===== src/rtl/mcpu_alu.sv =====
// Registered 4-function ALU: AND, OR, XOR and unsigned ADD with carry-out.
// One result per clock, one cycle of latency, synchronous active-low reset.
module mcpu_alu #(
  parameter int CMD_SIZE  = 2,
  parameter int WORD_SIZE = 8
) (
  input  logic                 clk,
  input  logic                 rst_n,
  input  logic [CMD_SIZE-1:0]  opcode,
  input  logic [WORD_SIZE-1:0] r1,
  input  logic [WORD_SIZE-1:0] r2,
  output logic [WORD_SIZE-1:0] out,
  output logic                 OVERFLOW
);

  localparam logic [CMD_SIZE-1:0] OP_AND = CMD_SIZE'(0);
  localparam logic [CMD_SIZE-1:0] OP_OR  = CMD_SIZE'(1);
  localparam logic [CMD_SIZE-1:0] OP_XOR = CMD_SIZE'(2);

  // Carry sits in the top bit; every opcode from 3 upward falls into the adder.
  logic [WORD_SIZE:0] result_next;

  always_comb begin
    result_next = '0;
    case (opcode)
      OP_AND:  result_next = {1'b0, r1 & r2};
      OP_OR:   result_next = {1'b0, r1 | r2};
      OP_XOR:  result_next = {1'b0, r1 ^ r2};
      default: result_next = {1'b0, r1} + {1'b0, r2};
    endcase
  end

  always_ff @(posedge clk) begin
    if (!rst_n) begin
      out      <= '0;
      OVERFLOW <= 1'b0;
    end else begin
      out      <= result_next[WORD_SIZE-1:0];
      OVERFLOW <= result_next[WORD_SIZE];
    end
  end

endmodule


===== config.mk =====
export PLATFORM = asap7
export DESIGN_NAME = mcpu_alu
export DESIGN_NICKNAME = d
export VERILOG_FILES = /design/src/rtl/mcpu_alu.sv
export SDC_FILE = /design/constraint.sdc
export NUM_CORES = 1
export LEC_CHECK = 0
export BUFFER_PORTS_ARGS = -buffer_cell BUFx2_ASAP7_75t_R
export CAP_MARGIN = 10
export CORE_AREA = 3 3 8.7 8.9
export CORNER = BC
export DETAILED_ROUTE_END_ITERATION = 6
export DIE_AREA = 0 0 11.7 11.9
export GPL_TIMING_DRIVEN = 0
export HOLD_SLACK_MARGIN = 5.0
export PLACE_DENSITY = 0.74
export SYNTH_ARGS = -nofsm -noshare
export SYNTH_HDL_FRONTEND = slang
export SYNTH_SLANG_ARGS = --single-unit

===== constraint.sdc =====
# times in ps, capacitances in fF
create_clock -name clk -period 210 [get_ports clk]
set_clock_uncertainty 15 [all_clocks]
set_input_delay 21 -clock clk [delete_from_list [all_inputs] [get_ports clk]]
set_output_delay 21 -clock clk [all_outputs]
set_load 5 [all_outputs]

# == Word-level counts from Yosys, hierarchy flattened ==
# Cells that the tools add are included.
# classes
add_sub_neg,1
mul,0
n_div,0
order_cmp,0
n_eq_ne,2
shifts,0
mux,1
n_bitwise,3
n_reduce_logical,1
# op_table
cell,n
9-bit one-hot mux with 3 select lines,1
8-bit by 8-bit adder with 9-bit output,1
8-bit bitwise AND,1
8-bit bitwise OR,1
8-bit XOR,1
2-bit by 1-bit == test with 1-bit output (second input constant),1
2-bit == test (second input constant),1
2-bit logical NOT,1
# totals
reg_bits,9
latch_bits,0
mem_bits_rw,0
mem_bits_ro,0
in_bits,20
output_inout_bits,9
wordCells,10
n_memories,0

# == Longest topological paths before layout ==
# Gate-level depths: netlist (run 1).
# depth
ltp_word,2
mapped_depth,8
depth_no_buf,8

# == Worst setup path after synthesis (run 1) ==
# OpenSTA, ideal clock, no wires.
# synth_timing
path_type,input -> register
from,in r2[1]
to,reg OVERFLOW
setup_time_ps,15.4
arrival_time_ps,171.8
setup_slack_ps,7.8
cell_stages,8
path_buffers,0
path_cell_list,INVx1 > FAx1 > AO21x1 > AO221x1 > OA211x2 > MAJx2 > MAJx2 > AND4x2
# synth_via
elab_chain_cells,2
# synth_lines
element,line,source
"start, declared",11,"input logic [WORD_SIZE-1:0] r2,"
8-bit by 8-bit adder with 9-bit output,29,"default: result_next = {1'b0, r1} + {1'b0, r2};"
9-bit one-hot mux with 3 select lines,25,case (opcode)
"end signal, assigned",39,OVERFLOW <= result_next[WORD_SIZE];
"end, declared",13,output logic OVERFLOW
# Every way passes these cells.
# A chain may end at the register's enable or synchronous reset.

# == Worst setup path after layout (run 1) ==
# layout_timing
from,in r1[0]
to,reg OVERFLOW
# layout_via
elab_chain_cells,2
# layout_lines
element,line,source
"start, declared",10,"input logic [WORD_SIZE-1:0] r1,"
8-bit by 8-bit adder with 9-bit output,29,
9-bit one-hot mux with 3 select lines,25,
# Every way passes these cells.

==> key figures, run 1 <==
GRT
  • All-Layer GR Usage: 0.0275
  • Largest net degree at the start of global routing: 11
  • Congestion Overflow GR: 0
  • Vias in the first global route: 1,154
  • First-pass GRT wire length: 493 um

Worst setup path
  • Setup CP Type: primary input to register
  • Worst setup EP type: register
  • Worst setup SP type: primary input
  • Worst EP arrival: 215 ps
  • Crit path max fanout: 4
  • Data required, critical path: 218 ps

Finish
  • Area Overhead vs Synth: 24.6%
  • Sequential standard cell area: 2.62 um2
  • Filler instances: 184
  • Multi-input combinational cell area: 9.94 um2
  • Most common cell after layout, fill and taps aside: BUFx2
  • Final Instance Area: 17.4 um2
  • Most frequent cells in the layout: BUFx2, AO21x1, INVx1, AND3x1, DFFHQNx1
  • # diodes: 0
  • Share of layout cells above drive strength 1: 0.510
  • Final Non-Filler Cells: 195
  • NumNets Final: 177

STA
  • Fin. Hold Viols: 0
  • Min cycle time layout: 207 ps
  • RSZ-0062 raised after global routing: no
  • Worst-Margin Slew: 40.8 ps
  • Max_slew headroom: 0.872
  • Max-slew violations: 0
  • Final setup fails: 0
  • Achievable clock frequency: 4830 MHz
  • Fin crit share: 0.985

Floorplan
  • IO Count: 29
  • Row count: 20
  • Die Height: 11.9 um
  • Core outline area: 30.6 um2
  • DIE AREA: 139 um2
  • Initial Utilization: 0.456
  • Die width: 11.7 um

CTS
  • Num CTS Buffers: 3
  • Worst-path clk slew: 12 ps
  • Post-CTS resize count: 0
  • CTS root buf: BUFx2
  • Setup bufs post-CTS: 0
  • Max clock buf depth: 2
  • CTS H-Tree Depth: 1
  • CTS tree: built
  • CTS Sinks: 9

Route
  • Drt wl/cell: 1.67 um
  • Vias per cell: 6.17
  • Post-route ant nets: 0
  • Post-route DRC: 0
  • Via Count: 1,203
  • DR pass1 iterations: 2
  • Post-Route WL: 326 um
  • Initial DRC Count: 17

Place
  • I/O Buffers: 25
  • Placed cell area: 16.9 um2
  • Dpl cells: 189
  • Hpwl dp: 280 um
  • RD Place Congestion: 0.446

Logic synthesis
  • Mapped Cells: 124
  • Post-synth net total: 145
  • Unique masters post-synth: 31
  • Share of the yosys chip area belonging to registers: 0.188
  • FF+latch count, synth: 9
  • Main synth FF type: DFFHQNx1
  • Netlist Area Pre-Place: 14.0 um2
  • Asr flop ratio synth: 0
  • Syn avg cell area: 0.113 um2
  • Ys Warns: 1

Hold path
  • Hold Crit Start: r2[0]
  • Worst Hold Path EP: out[0]
  • Cells on Worst Hold Path: 3
  • Worst hold path type: primary input to register

Power
  • Sw frac: 0.338
  • Clock power share: 0.202
  • Pwr per Cell Area: 13,200 mW/mm2
  • Net switching power: 77.6 uW
  • Tot Pwr: 229 uW
  • Peak supply drop: 6410 uV
  • Combinational share of power: 0.480
  • Lkg Pwr: 10.6 nW
  • Sequential power share: 0.317
  • Internal power: 152 uW

Job
  • Max-Cap Viols: 0

Run status
  • Status: complete, no violations
-- area by class of cell --
cell class / count / area share
Buffer: 9 / 0.0470
Clock buffer: 4 / 0.0168
Sequential cell: 9 / 0.151
Multi-Input combinational cell: 93 / 0.572
Tap cell: 40 / 0.0671
Timing Repair Buffer: 27 / 0.113
Inverter: 13 / 0.0327
-- worst max-delay path by stage --
| stage | start | endpoint | cells past startpoint |
|---|---|---|---|
| after floorplan | r2[1] | OVERFLOW | 8 |
| after global placement | r2[1] | OVERFLOW | 9 |
| after detailed placement | r2[1] | OVERFLOW | 9 |
| after CTS | r1[0] | OVERFLOW | 10 |
| after global routing | r1[0] | OVERFLOW | 10 |
| final | r1[0] | OVERFLOW | 10 |
-- power by group through the flow --
stage               logic, mW  clock network, mW  registers [mW]
floorplan              0.0838                  0          0.0745
global placement        0.108                  0          0.0746
detailed placement      0.110                  0          0.0746
CTS                     0.111             0.0472          0.0728
global route            0.115             0.0505          0.0729
finish                  0.110             0.0464          0.0728
-- through the flow --
stage	utilization	hold WS [ps]	setup TNS, ps	worst slack, ps
6_report	0.568	6.22	0	3.07
5_1_grt	0.568	6.07	0	0.446
4_1_cts	0.568	5.68	0	3.66
3_5_place_dp	0.553	32.0	-35.9	-22.0
3_3_place_gp	0.553	32.0	-33.9	-21.3
2_1_floorplan	-	17.1	0	7.80
-- Yosys cell counts, types with 2 or more instances --
cell type  number  area, um2
INVx1          13      0.569
AO21x1         21       1.84
DFFHQNx1        9       2.62
OA211x2         7      0.816
AND4x1          2      0.204
BUFx2           5      0.365
OR2x2           3      0.262
OA22x2          2      0.292
AOI211x1        2      0.350
OAI21x1         2      0.233
OR3x1           2      0.175
MAJx2           4      0.525
AND2x2          5      0.437
NAND2x1         8      0.700
AOI21x1         2      0.233
AND3x1         12       1.05
OA21x2          7      0.714
XOR2x2          5      0.802
-- registers in the layout, summed over array words and instances, names as in the netlist --
| signal | flops |
|---|---|
| out | 8 |
| OVERFLOW | 1 |
-- per-layer routing --
metal | vias to the layer above | global-route usage | wire [um]
M7 | - | 0 | 0
M6 | 0 | 0 | 0
M5 | 0 | 0.0326 | 51
M4 | 21 | 0.00629 | 27
M3 | 59 | 0.0465 | 133
M2 | 623 | 0.0519 | 114
M1 | 500 | - | -
-- logic make-up (layout without fill, tap and decap cells) --
group	Yosys count	after routing	synth area share
simple gates	34	34	0.222
xor+xnor	6	6	0.0690
fa+ha+maj	5	5	0.0522
buf+inv	22	53	0.0993
flops	9	9	0.188
compound gates	48	48	0.370
-- worst max-delay path, stage by stage --
cell and delay [ps]:
BUFx2 11, BUFx2 16, NAND2x1 15, FAx1 22
AO21x1 23, AO221x1 20, OA211x2 31, MAJx2 23
MAJx2 19, AND4x2 13
-- what timing repair did --
action                                  4_1_cts  5_1_grt
endpoints found under the hold margin         2        0
hold buffers                                  2        0
endpoints found under the setup margin        0        0
Note: power is estimated with default switching activity, not from simulation.
==> run 2: changes to the inputs <==
--- a/config.mk
+++ b/config.mk
@@ -7,13 +7,13 @@
 export LEC_CHECK = 0
 export BUFFER_PORTS_ARGS = -buffer_cell BUFx2_ASAP7_75t_R
 export CAP_MARGIN = 10
-export CORE_AREA = 3 3 8.7 8.9
+export CORE_AREA = 1 1 6.3 6.5
 export CORNER = BC
 export DETAILED_ROUTE_END_ITERATION = 6
-export DIE_AREA = 0 0 11.7 11.9
+export DIE_AREA = 0 0 7.3 7.5
 export GPL_TIMING_DRIVEN = 0
 export HOLD_SLACK_MARGIN = 5.0
-export PLACE_DENSITY = 0.74
+export PLACE_DENSITY = 0.83
 export SYNTH_ARGS = -nofsm -noshare
 export SYNTH_HDL_FRONTEND = slang
 export SYNTH_SLANG_ARGS = --single-unit
==> run 2 against run 1 <==
Combinational power about the same. First-iteration DRC count up 88%. Final area rose by 0.50%. Hold slack improved by 0.099 ps. Die area down 61%. Count of clock-buffer cells in the layout unchanged. Sequential cell count is the same. Routed wire length fell by 18%. Non-clock buffer count grew 1. Critical endpoint unchanged.
==> key figures, run 2 (same netlist as run 1, synthesis figures left out) <==
Finish
  • Max reg flops: 8 (unchanged)
  • Most frequent cells in the layout: BUFx2, AO21x1, INVx1, AND3x1, DFFHQNx1
  • Most common cell after layout, fill and taps aside: BUFx2
  • Share of layout cells above drive strength 1: 0.513 (+0.00314)
  • Top flop regs: out (8), OVERFLOW (1)
  • Area Overhead vs Synth: 25.2%
  • Final Instance Area: 17.5 um2 (+0.50%)
  • NumNets Final: 178 (+0.56%)
  • # diodes: 0 (unchanged)
  • Top reg by flops: out
  • Multi-input combinational cell area: 9.94 um2 (unchanged)
  • Sequential standard cell area: 2.62 um2 (unchanged)
  • Filler instances: 166 (-9.8%)

Floorplan
  • Initial Utilization: 0.493 (+0.0376)
  • DIE AREA: 54.8 um2 (-61%)
  • Core outline area: 28.3 um2 (-7.6%)
  • IO Count: 29 (unchanged)
  • Die Height: 7.50 um (-37%)
  • Row count: 20 (unchanged)
  • Die width: 7.30 um (-38%)

CTS
  • CTS Sinks: 9 (unchanged)
  • CTS root buf: BUFx2
  • CTS H-Tree Depth: 1 (unchanged)
  • Max clock buf depth: 2 (unchanged)
  • Post-CTS resize count: 0 (unchanged)
  • Worst-path clk slew: 13 ps (about the same)
  • CTS tree: built
  • Num CTS Buffers: 3 (unchanged)

Hold path
  • Hold Crit Start: r1[3]
  • Cells on Worst Hold Path: 3 (unchanged)
  • Worst hold path type: primary input to register
  • Worst Hold Path EP: out[3]

STA
  • Fin. Hold Viols: 0 (unchanged)
  • Min cycle time layout: 204 ps (-3.12 ps)
  • Final setup fails: 0 (unchanged)
  • Fin crit share: 0.971 (-0.0148)
  • Max_slew headroom: 0.899 (+0.0271)
  • Worst-Margin Slew: 32.2 ps (-8.66 ps)
  • RSZ-0062 raised after global routing: no
  • Achievable clock frequency: 4910 MHz (+1.5%)
  • Max-slew violations: 0 (unchanged)

Route
  • Via Count: 1,225 (+1.8%)
  • Drt wl/cell: 1.37 um (-18%)
  • DR pass1 iterations: 3 (+1)
  • Vias per cell: 6.25 (+1.3%)
  • Post-Route WL: 268 um (-18%)
  • Initial DRC Count: 32 (+15)
  • Post-route DRC: 0 (unchanged)
  • Post-route ant nets: 0 (unchanged)

Place
  • Hpwl dp: 219 um (-22%)
  • I/O Buffers: 25 (unchanged)
  • RD Place Congestion: 0.464 (+4.0%)
  • Placed cell area: 16.9 um2 (unchanged)

Worst setup path
  • Crit-path leading delay family: compound AO/OA/AOI/OAI gates
  • Setup CP Type: primary input to register
  • Crit-path cells: BUFx2 > BUFx2 > NAND2x1 > FAx1 > AO21x1 > AO221x1 > OA211x2 > MAJx2 > MAJx2 > AND4x2
  • CP Buf/Inv Count: 2 (unchanged)
  • Worst EP arrival: 213 ps (-3 ps)
  • Data required, critical path: 219 ps (about the same)
  • CP peak stage delay: 31 ps (about the same)
  • Slowest cell on crit path: OA211x2
  • Crit path max fanout: 4 (unchanged)
  • Worst setup SP type: primary input
  • Crit path depth: 10 (unchanged)
  • Worst setup EP type: register

Power
  • Peak supply drop: 6460 uV (+0.75%)
  • Lkg Pwr: 10.6 nW (+0.58%)
  • Tot Pwr: 231 uW (+0.55%)
  • Pwr per Cell Area: 13,200 mW/mm2 (about the same)

GRT
  • All-Layer GR Usage: 0.0634 (+0.0359)
  • Congestion Overflow GR: 0 (unchanged)
  • Largest net degree at the start of global routing: 11 (unchanged)
  • First-pass GRT wire length: 459 um (-6.9%)
  • Vias in the first global route: 1,195 (+3.6%)

Job
  • Max-Cap Viols: 0 (unchanged)

Run status
  • Status: complete, no violations
[run 2: cell count changes in the layout (fill, tap and decap cells not counted)]
| cell | change |
|---|---|
| BUFx3 | +1 |
[run 2: metrics by stage]
stage	util	TNS, ps	worst slack, ps	hold WS, ps	std cells
finish	0.618	0	6.18	6.32	196
global route	0.618	0	3.59	6.31	196
CTS	0.614	0	3.98	6.13	195
detailed placement	0.599	-34.0	-21.6	31.4	189
global placement	0.599	-32.2	-20.5	31.7	189
floorplan	-	0	7.80	17.1	124
[run 2: worst min-delay path: stages]
cell    delay, ps
BUFx2          14
AO21x1         13
AND3x1         12
[run 2: layout make-up]
type	instances	share of cell area
well taps	40	0.0668
repair buffers	28	0.118
inverters	13	0.0326
plain buffers	9	0.0467
flip-flops and latches	9	0.150
multi-input cells	93	0.569
clock buffers	4	0.0167
[run 2: report_power, final]
| group | total [mW] | switching, mW | internal [mW] | leakage (nW) |
|---|---|---|---|---|
| Combinational | 0.111 | 0.0549 | 0.0560 | 9.04 |
| Sequential | 0.0728 | 0.00148 | 0.0713 | 1.43 |
| Clock | 0.0470 | 0.0219 | 0.0252 | 0.174 |
[run 2: worst max path at each step]
stage / startpoint / endpoint
global placement: r2[1] / OVERFLOW
finish: r1[0] / OVERFLOW
floorplan: r2[1] / OVERFLOW
detailed placement: r2[1] / OVERFLOW
global route: r1[0] / OVERFLOW
CTS: r1[0] / OVERFLOW
[run 2: what timing repair did]
action,in CTS,in global routing
endpoints found under the setup margin,0,1
setup buffers,0,1
hold buffers,2,0
endpoints found under the hold margin,2,0
[run 2: metal layers]
layer | global-route usage | share of wire | wire length (um)
M4 | 0.00792 | 0.078 | 21
M2 | 0.124 | 0.33 | 89
M7 | 0 | 0 | 0
M3 | 0.135 | 0.51 | 138
M5 | 0.0396 | 0.071 | 19
M6 | 0 | 0 | 0
==> run 3: changes to the inputs <==
--- a/config.mk
+++ b/config.mk
@@ -14,6 +14,7 @@
 export GPL_TIMING_DRIVEN = 0
 export HOLD_SLACK_MARGIN = 5.0
 export PLACE_DENSITY = 0.83
+export REMOVE_ABC_BUFFERS = 1
 export SYNTH_ARGS = -nofsm -noshare
 export SYNTH_HDL_FRONTEND = slang
 export SYNTH_SLANG_ARGS = --single-unit
==> run 3 against run 2 <==
First-iteration DRC count decreased by 34%. Largest power group unchanged. Sequential share of layout area is 0.48 points higher. Hold slack improved by 0.61 ps. Cell count is 2.6% lower. Routed wire length shrank 2.2%. Total power decreased by 0.80%. Clock power rose by 4.7%. Global-route usage shrank 0.36 points. Final area shrank 3.1%.
==> key figures, run 3 (same netlist as run 1, synthesis figures left out) <==
Worst setup path
  • Worst setup EP type: register
  • Worst Setup SP: r1[1]
  • Setup CP Type: primary input to register
  • Crit path max fanout: 4 (unchanged)
  • Worst setup SP type: primary input
  • Data required, critical path: 216 ps (-3 ps)
  • Worst EP arrival: 210 ps (-3 ps)

Power
  • Sw frac: 0.347 (+0.00739)
  • Net switching power: 79.3 uW (+1.4%)
  • Peak supply drop: 6810 uV (+5.3%)
  • Combinational share of power: 0.467 (-0.014)
  • Internal power: 149 uW (-1.9%)
  • Clock power share: 0.215 (+0.011)
  • Sequential power share: 0.318 (+0.003)
  • Pwr per Cell Area: 13,500 mW/mm2 (+2.4%)
  • Lkg Pwr: 10.2 nW (-4.1%)

Floorplan
  • Die width: 7.30 um (unchanged)
  • Initial Utilization: 0.493 (unchanged)
  • Core outline area: 28.3 um2 (unchanged)
  • IO Count: 29 (unchanged)
  • Die Height: 7.50 um (unchanged)
  • Row count: 20 (unchanged)
  • DIE AREA: 54.8 um2 (unchanged)

Route
  • Vias per cell: 6.22 (-0.48%)
  • DR pass1 iterations: 2 (-1)
  • Drt wl/cell: 1.37 um (+0.32%)
  • Initial DRC Count: 21 (-34%)
  • Via Count: 1,188 (-3.0%)
  • Post-route DRC: 0 (unchanged)
  • Post-route ant nets: 0 (unchanged)
  • Post-Route WL: 262 um (-2.2%)

Hold path
  • Hold Crit Start: r1[4]
  • Worst Hold Path EP: out[4]
  • Worst hold path type: primary input to register
  • Cells on Worst Hold Path: 3 (unchanged)

CTS
  • CTS H-Tree Depth: 1 (unchanged)
  • CTS root buf: BUFx2
  • CTS Sinks: 9 (unchanged)
  • Num CTS Buffers: 3 (unchanged)
  • Max clock buf depth: 2 (unchanged)
  • CTS tree: built
  • Worst-path clk slew: 14 ps (about the same)

Finish
  • Most frequent cells in the layout: BUFx2, AO21x1, INVx1, AND3x1, DFFHQNx1
  • Top reg by flops: out
  • Final Instance Area: 16.9 um2 (-3.1%)
  • Final core occ: 0.598 (-0.0191)
  • NumNets Final: 173 (-2.8%)
  • # diodes: 0 (unchanged)
  • Filler instances: 171 (+3.0%)
  • Top flop regs: out (8), OVERFLOW (1)
  • Final Non-Filler Cells: 191 (-2.6%)
  • Share of layout cells above drive strength 1: 0.497 (-0.0161)
  • Max reg flops: 8 (unchanged)
  • Most common cell after layout, fill and taps aside: BUFx2
  • Area Overhead vs Synth: 21.3%

GRT
  • First-pass GRT wire length: 436 um (-5.0%)
  • Vias in the first global route: 1,140 (-4.6%)
  • All-Layer GR Usage: 0.0598 (-0.00359)
  • Largest net degree at the start of global routing: 25 (+14)
  • Congestion Overflow GR: 0 (unchanged)

Place
  • RD Place Congestion: 0.457 (-1.5%)
  • I/O Buffers: 28 (+12%)
  • Placed cell area: 16.3 um2 (-3.5%)
  • Dpl cells: 183 (-3.2%)
  • Hpwl dp: 202 um (-7.8%)

STA
  • Min cycle time layout: 204 ps (+0.495 ps)
  • Fin crit share: 0.973 (+0.00235)
  • Fin. Hold Viols: 0 (unchanged)
  • Worst-Margin Slew: 74.0 ps (+41.9 ps)
  • Setup TNS Final: 0 ps (unchanged)
  • Max_slew headroom: 0.769 (-0.131)
  • RSZ-0062 raised after global routing: no
  • Final setup fails: 0 (unchanged)
  • Max-slew violations: 0 (unchanged)
  • Achievable clock frequency: 4890 MHz (-0.24%)

Run status
  • Status: complete, no violations

Job
  • Max-Cap Viols: 0 (unchanged)
==> run 3: changes by cell type in the layout (fill, tap and decap cells not counted) <==
cell	before	now
BUFx3	2	0
BUFx4f	1	0
BUFx6f	1	0
BUFx4	1	0
==> run 3: how the worst max path moves through the flow <==
stage / cells past startpoint / end / slack, ps
after floorplan: 8 / OVERFLOW / 8
after CTS: 10 / OVERFLOW / 8
after global routing: 10 / OVERFLOW / 2
after global placement: 9 / OVERFLOW / -19
final: 10 / OVERFLOW / 6
after detailed placement: 9 / OVERFLOW / -21
==> run 3: stage by stage <==
step / hold WS, ps / total power, mW / worst slack, ps
after floorplan: 5.46 / 0.147 / 7.88
after global placement: 30.8 / 0.178 / -19.2
after detailed placement: 30.7 / 0.180 / -20.8
after CTS: 5.30 / 0.228 / 8.33
after global routing: 6.75 / 0.236 / 1.96
final: 6.93 / 0.229 / 5.69
==> run 3: critical path, stage by stage <==
cell	delay (ps)
BUFx2	10
BUFx2	15
INVx1	12
FAx1	26
AO21x1	19
AO221x1	19
OA211x2	25
MAJx2	20
MAJx2	17
AND4x2	25
==> run 3: layer usage <==
metal | track usage | wire, um
M2 | 0.116 | 86
M3 | 0.120 | 129
M4 | 0.0174 | 23
M5 | 0.0388 | 23
M6 | 0 | 0
M7 | 0 | 0
==> run 3: layout make-up <==
| class | count | area, um2 | share of cell area |
|---|---|---|---|
| sequential | 9 | 2.62 | 0.155 |
| timing repair buffer | 32 | 2.33 | 0.138 |
| tap | 40 | 1.17 | 0.0689 |
| multi-input combinational | 93 | 9.94 | 0.587 |
| inverter | 13 | 0.569 | 0.0336 |
| clock buffer | 4 | 0.292 | 0.0172 |
==> run 3: repair_timing <==
action / CTS / global route
hold endpoints to repair: 3 / 1
setup buffers: 0 / 0
gates resized for setup: 0 / 0
hold buffers: 3 / 1
==> run 3: power by group through the flow <==
stage               logic (mW)  clock network (mW)  registers [mW]
finish                   0.107              0.0492          0.0727
global placement         0.103                   0          0.0746
detailed placement       0.105                   0          0.0746
floorplan               0.0723                   0          0.0745
global route             0.111              0.0518          0.0729
CTS                      0.106              0.0493          0.0727
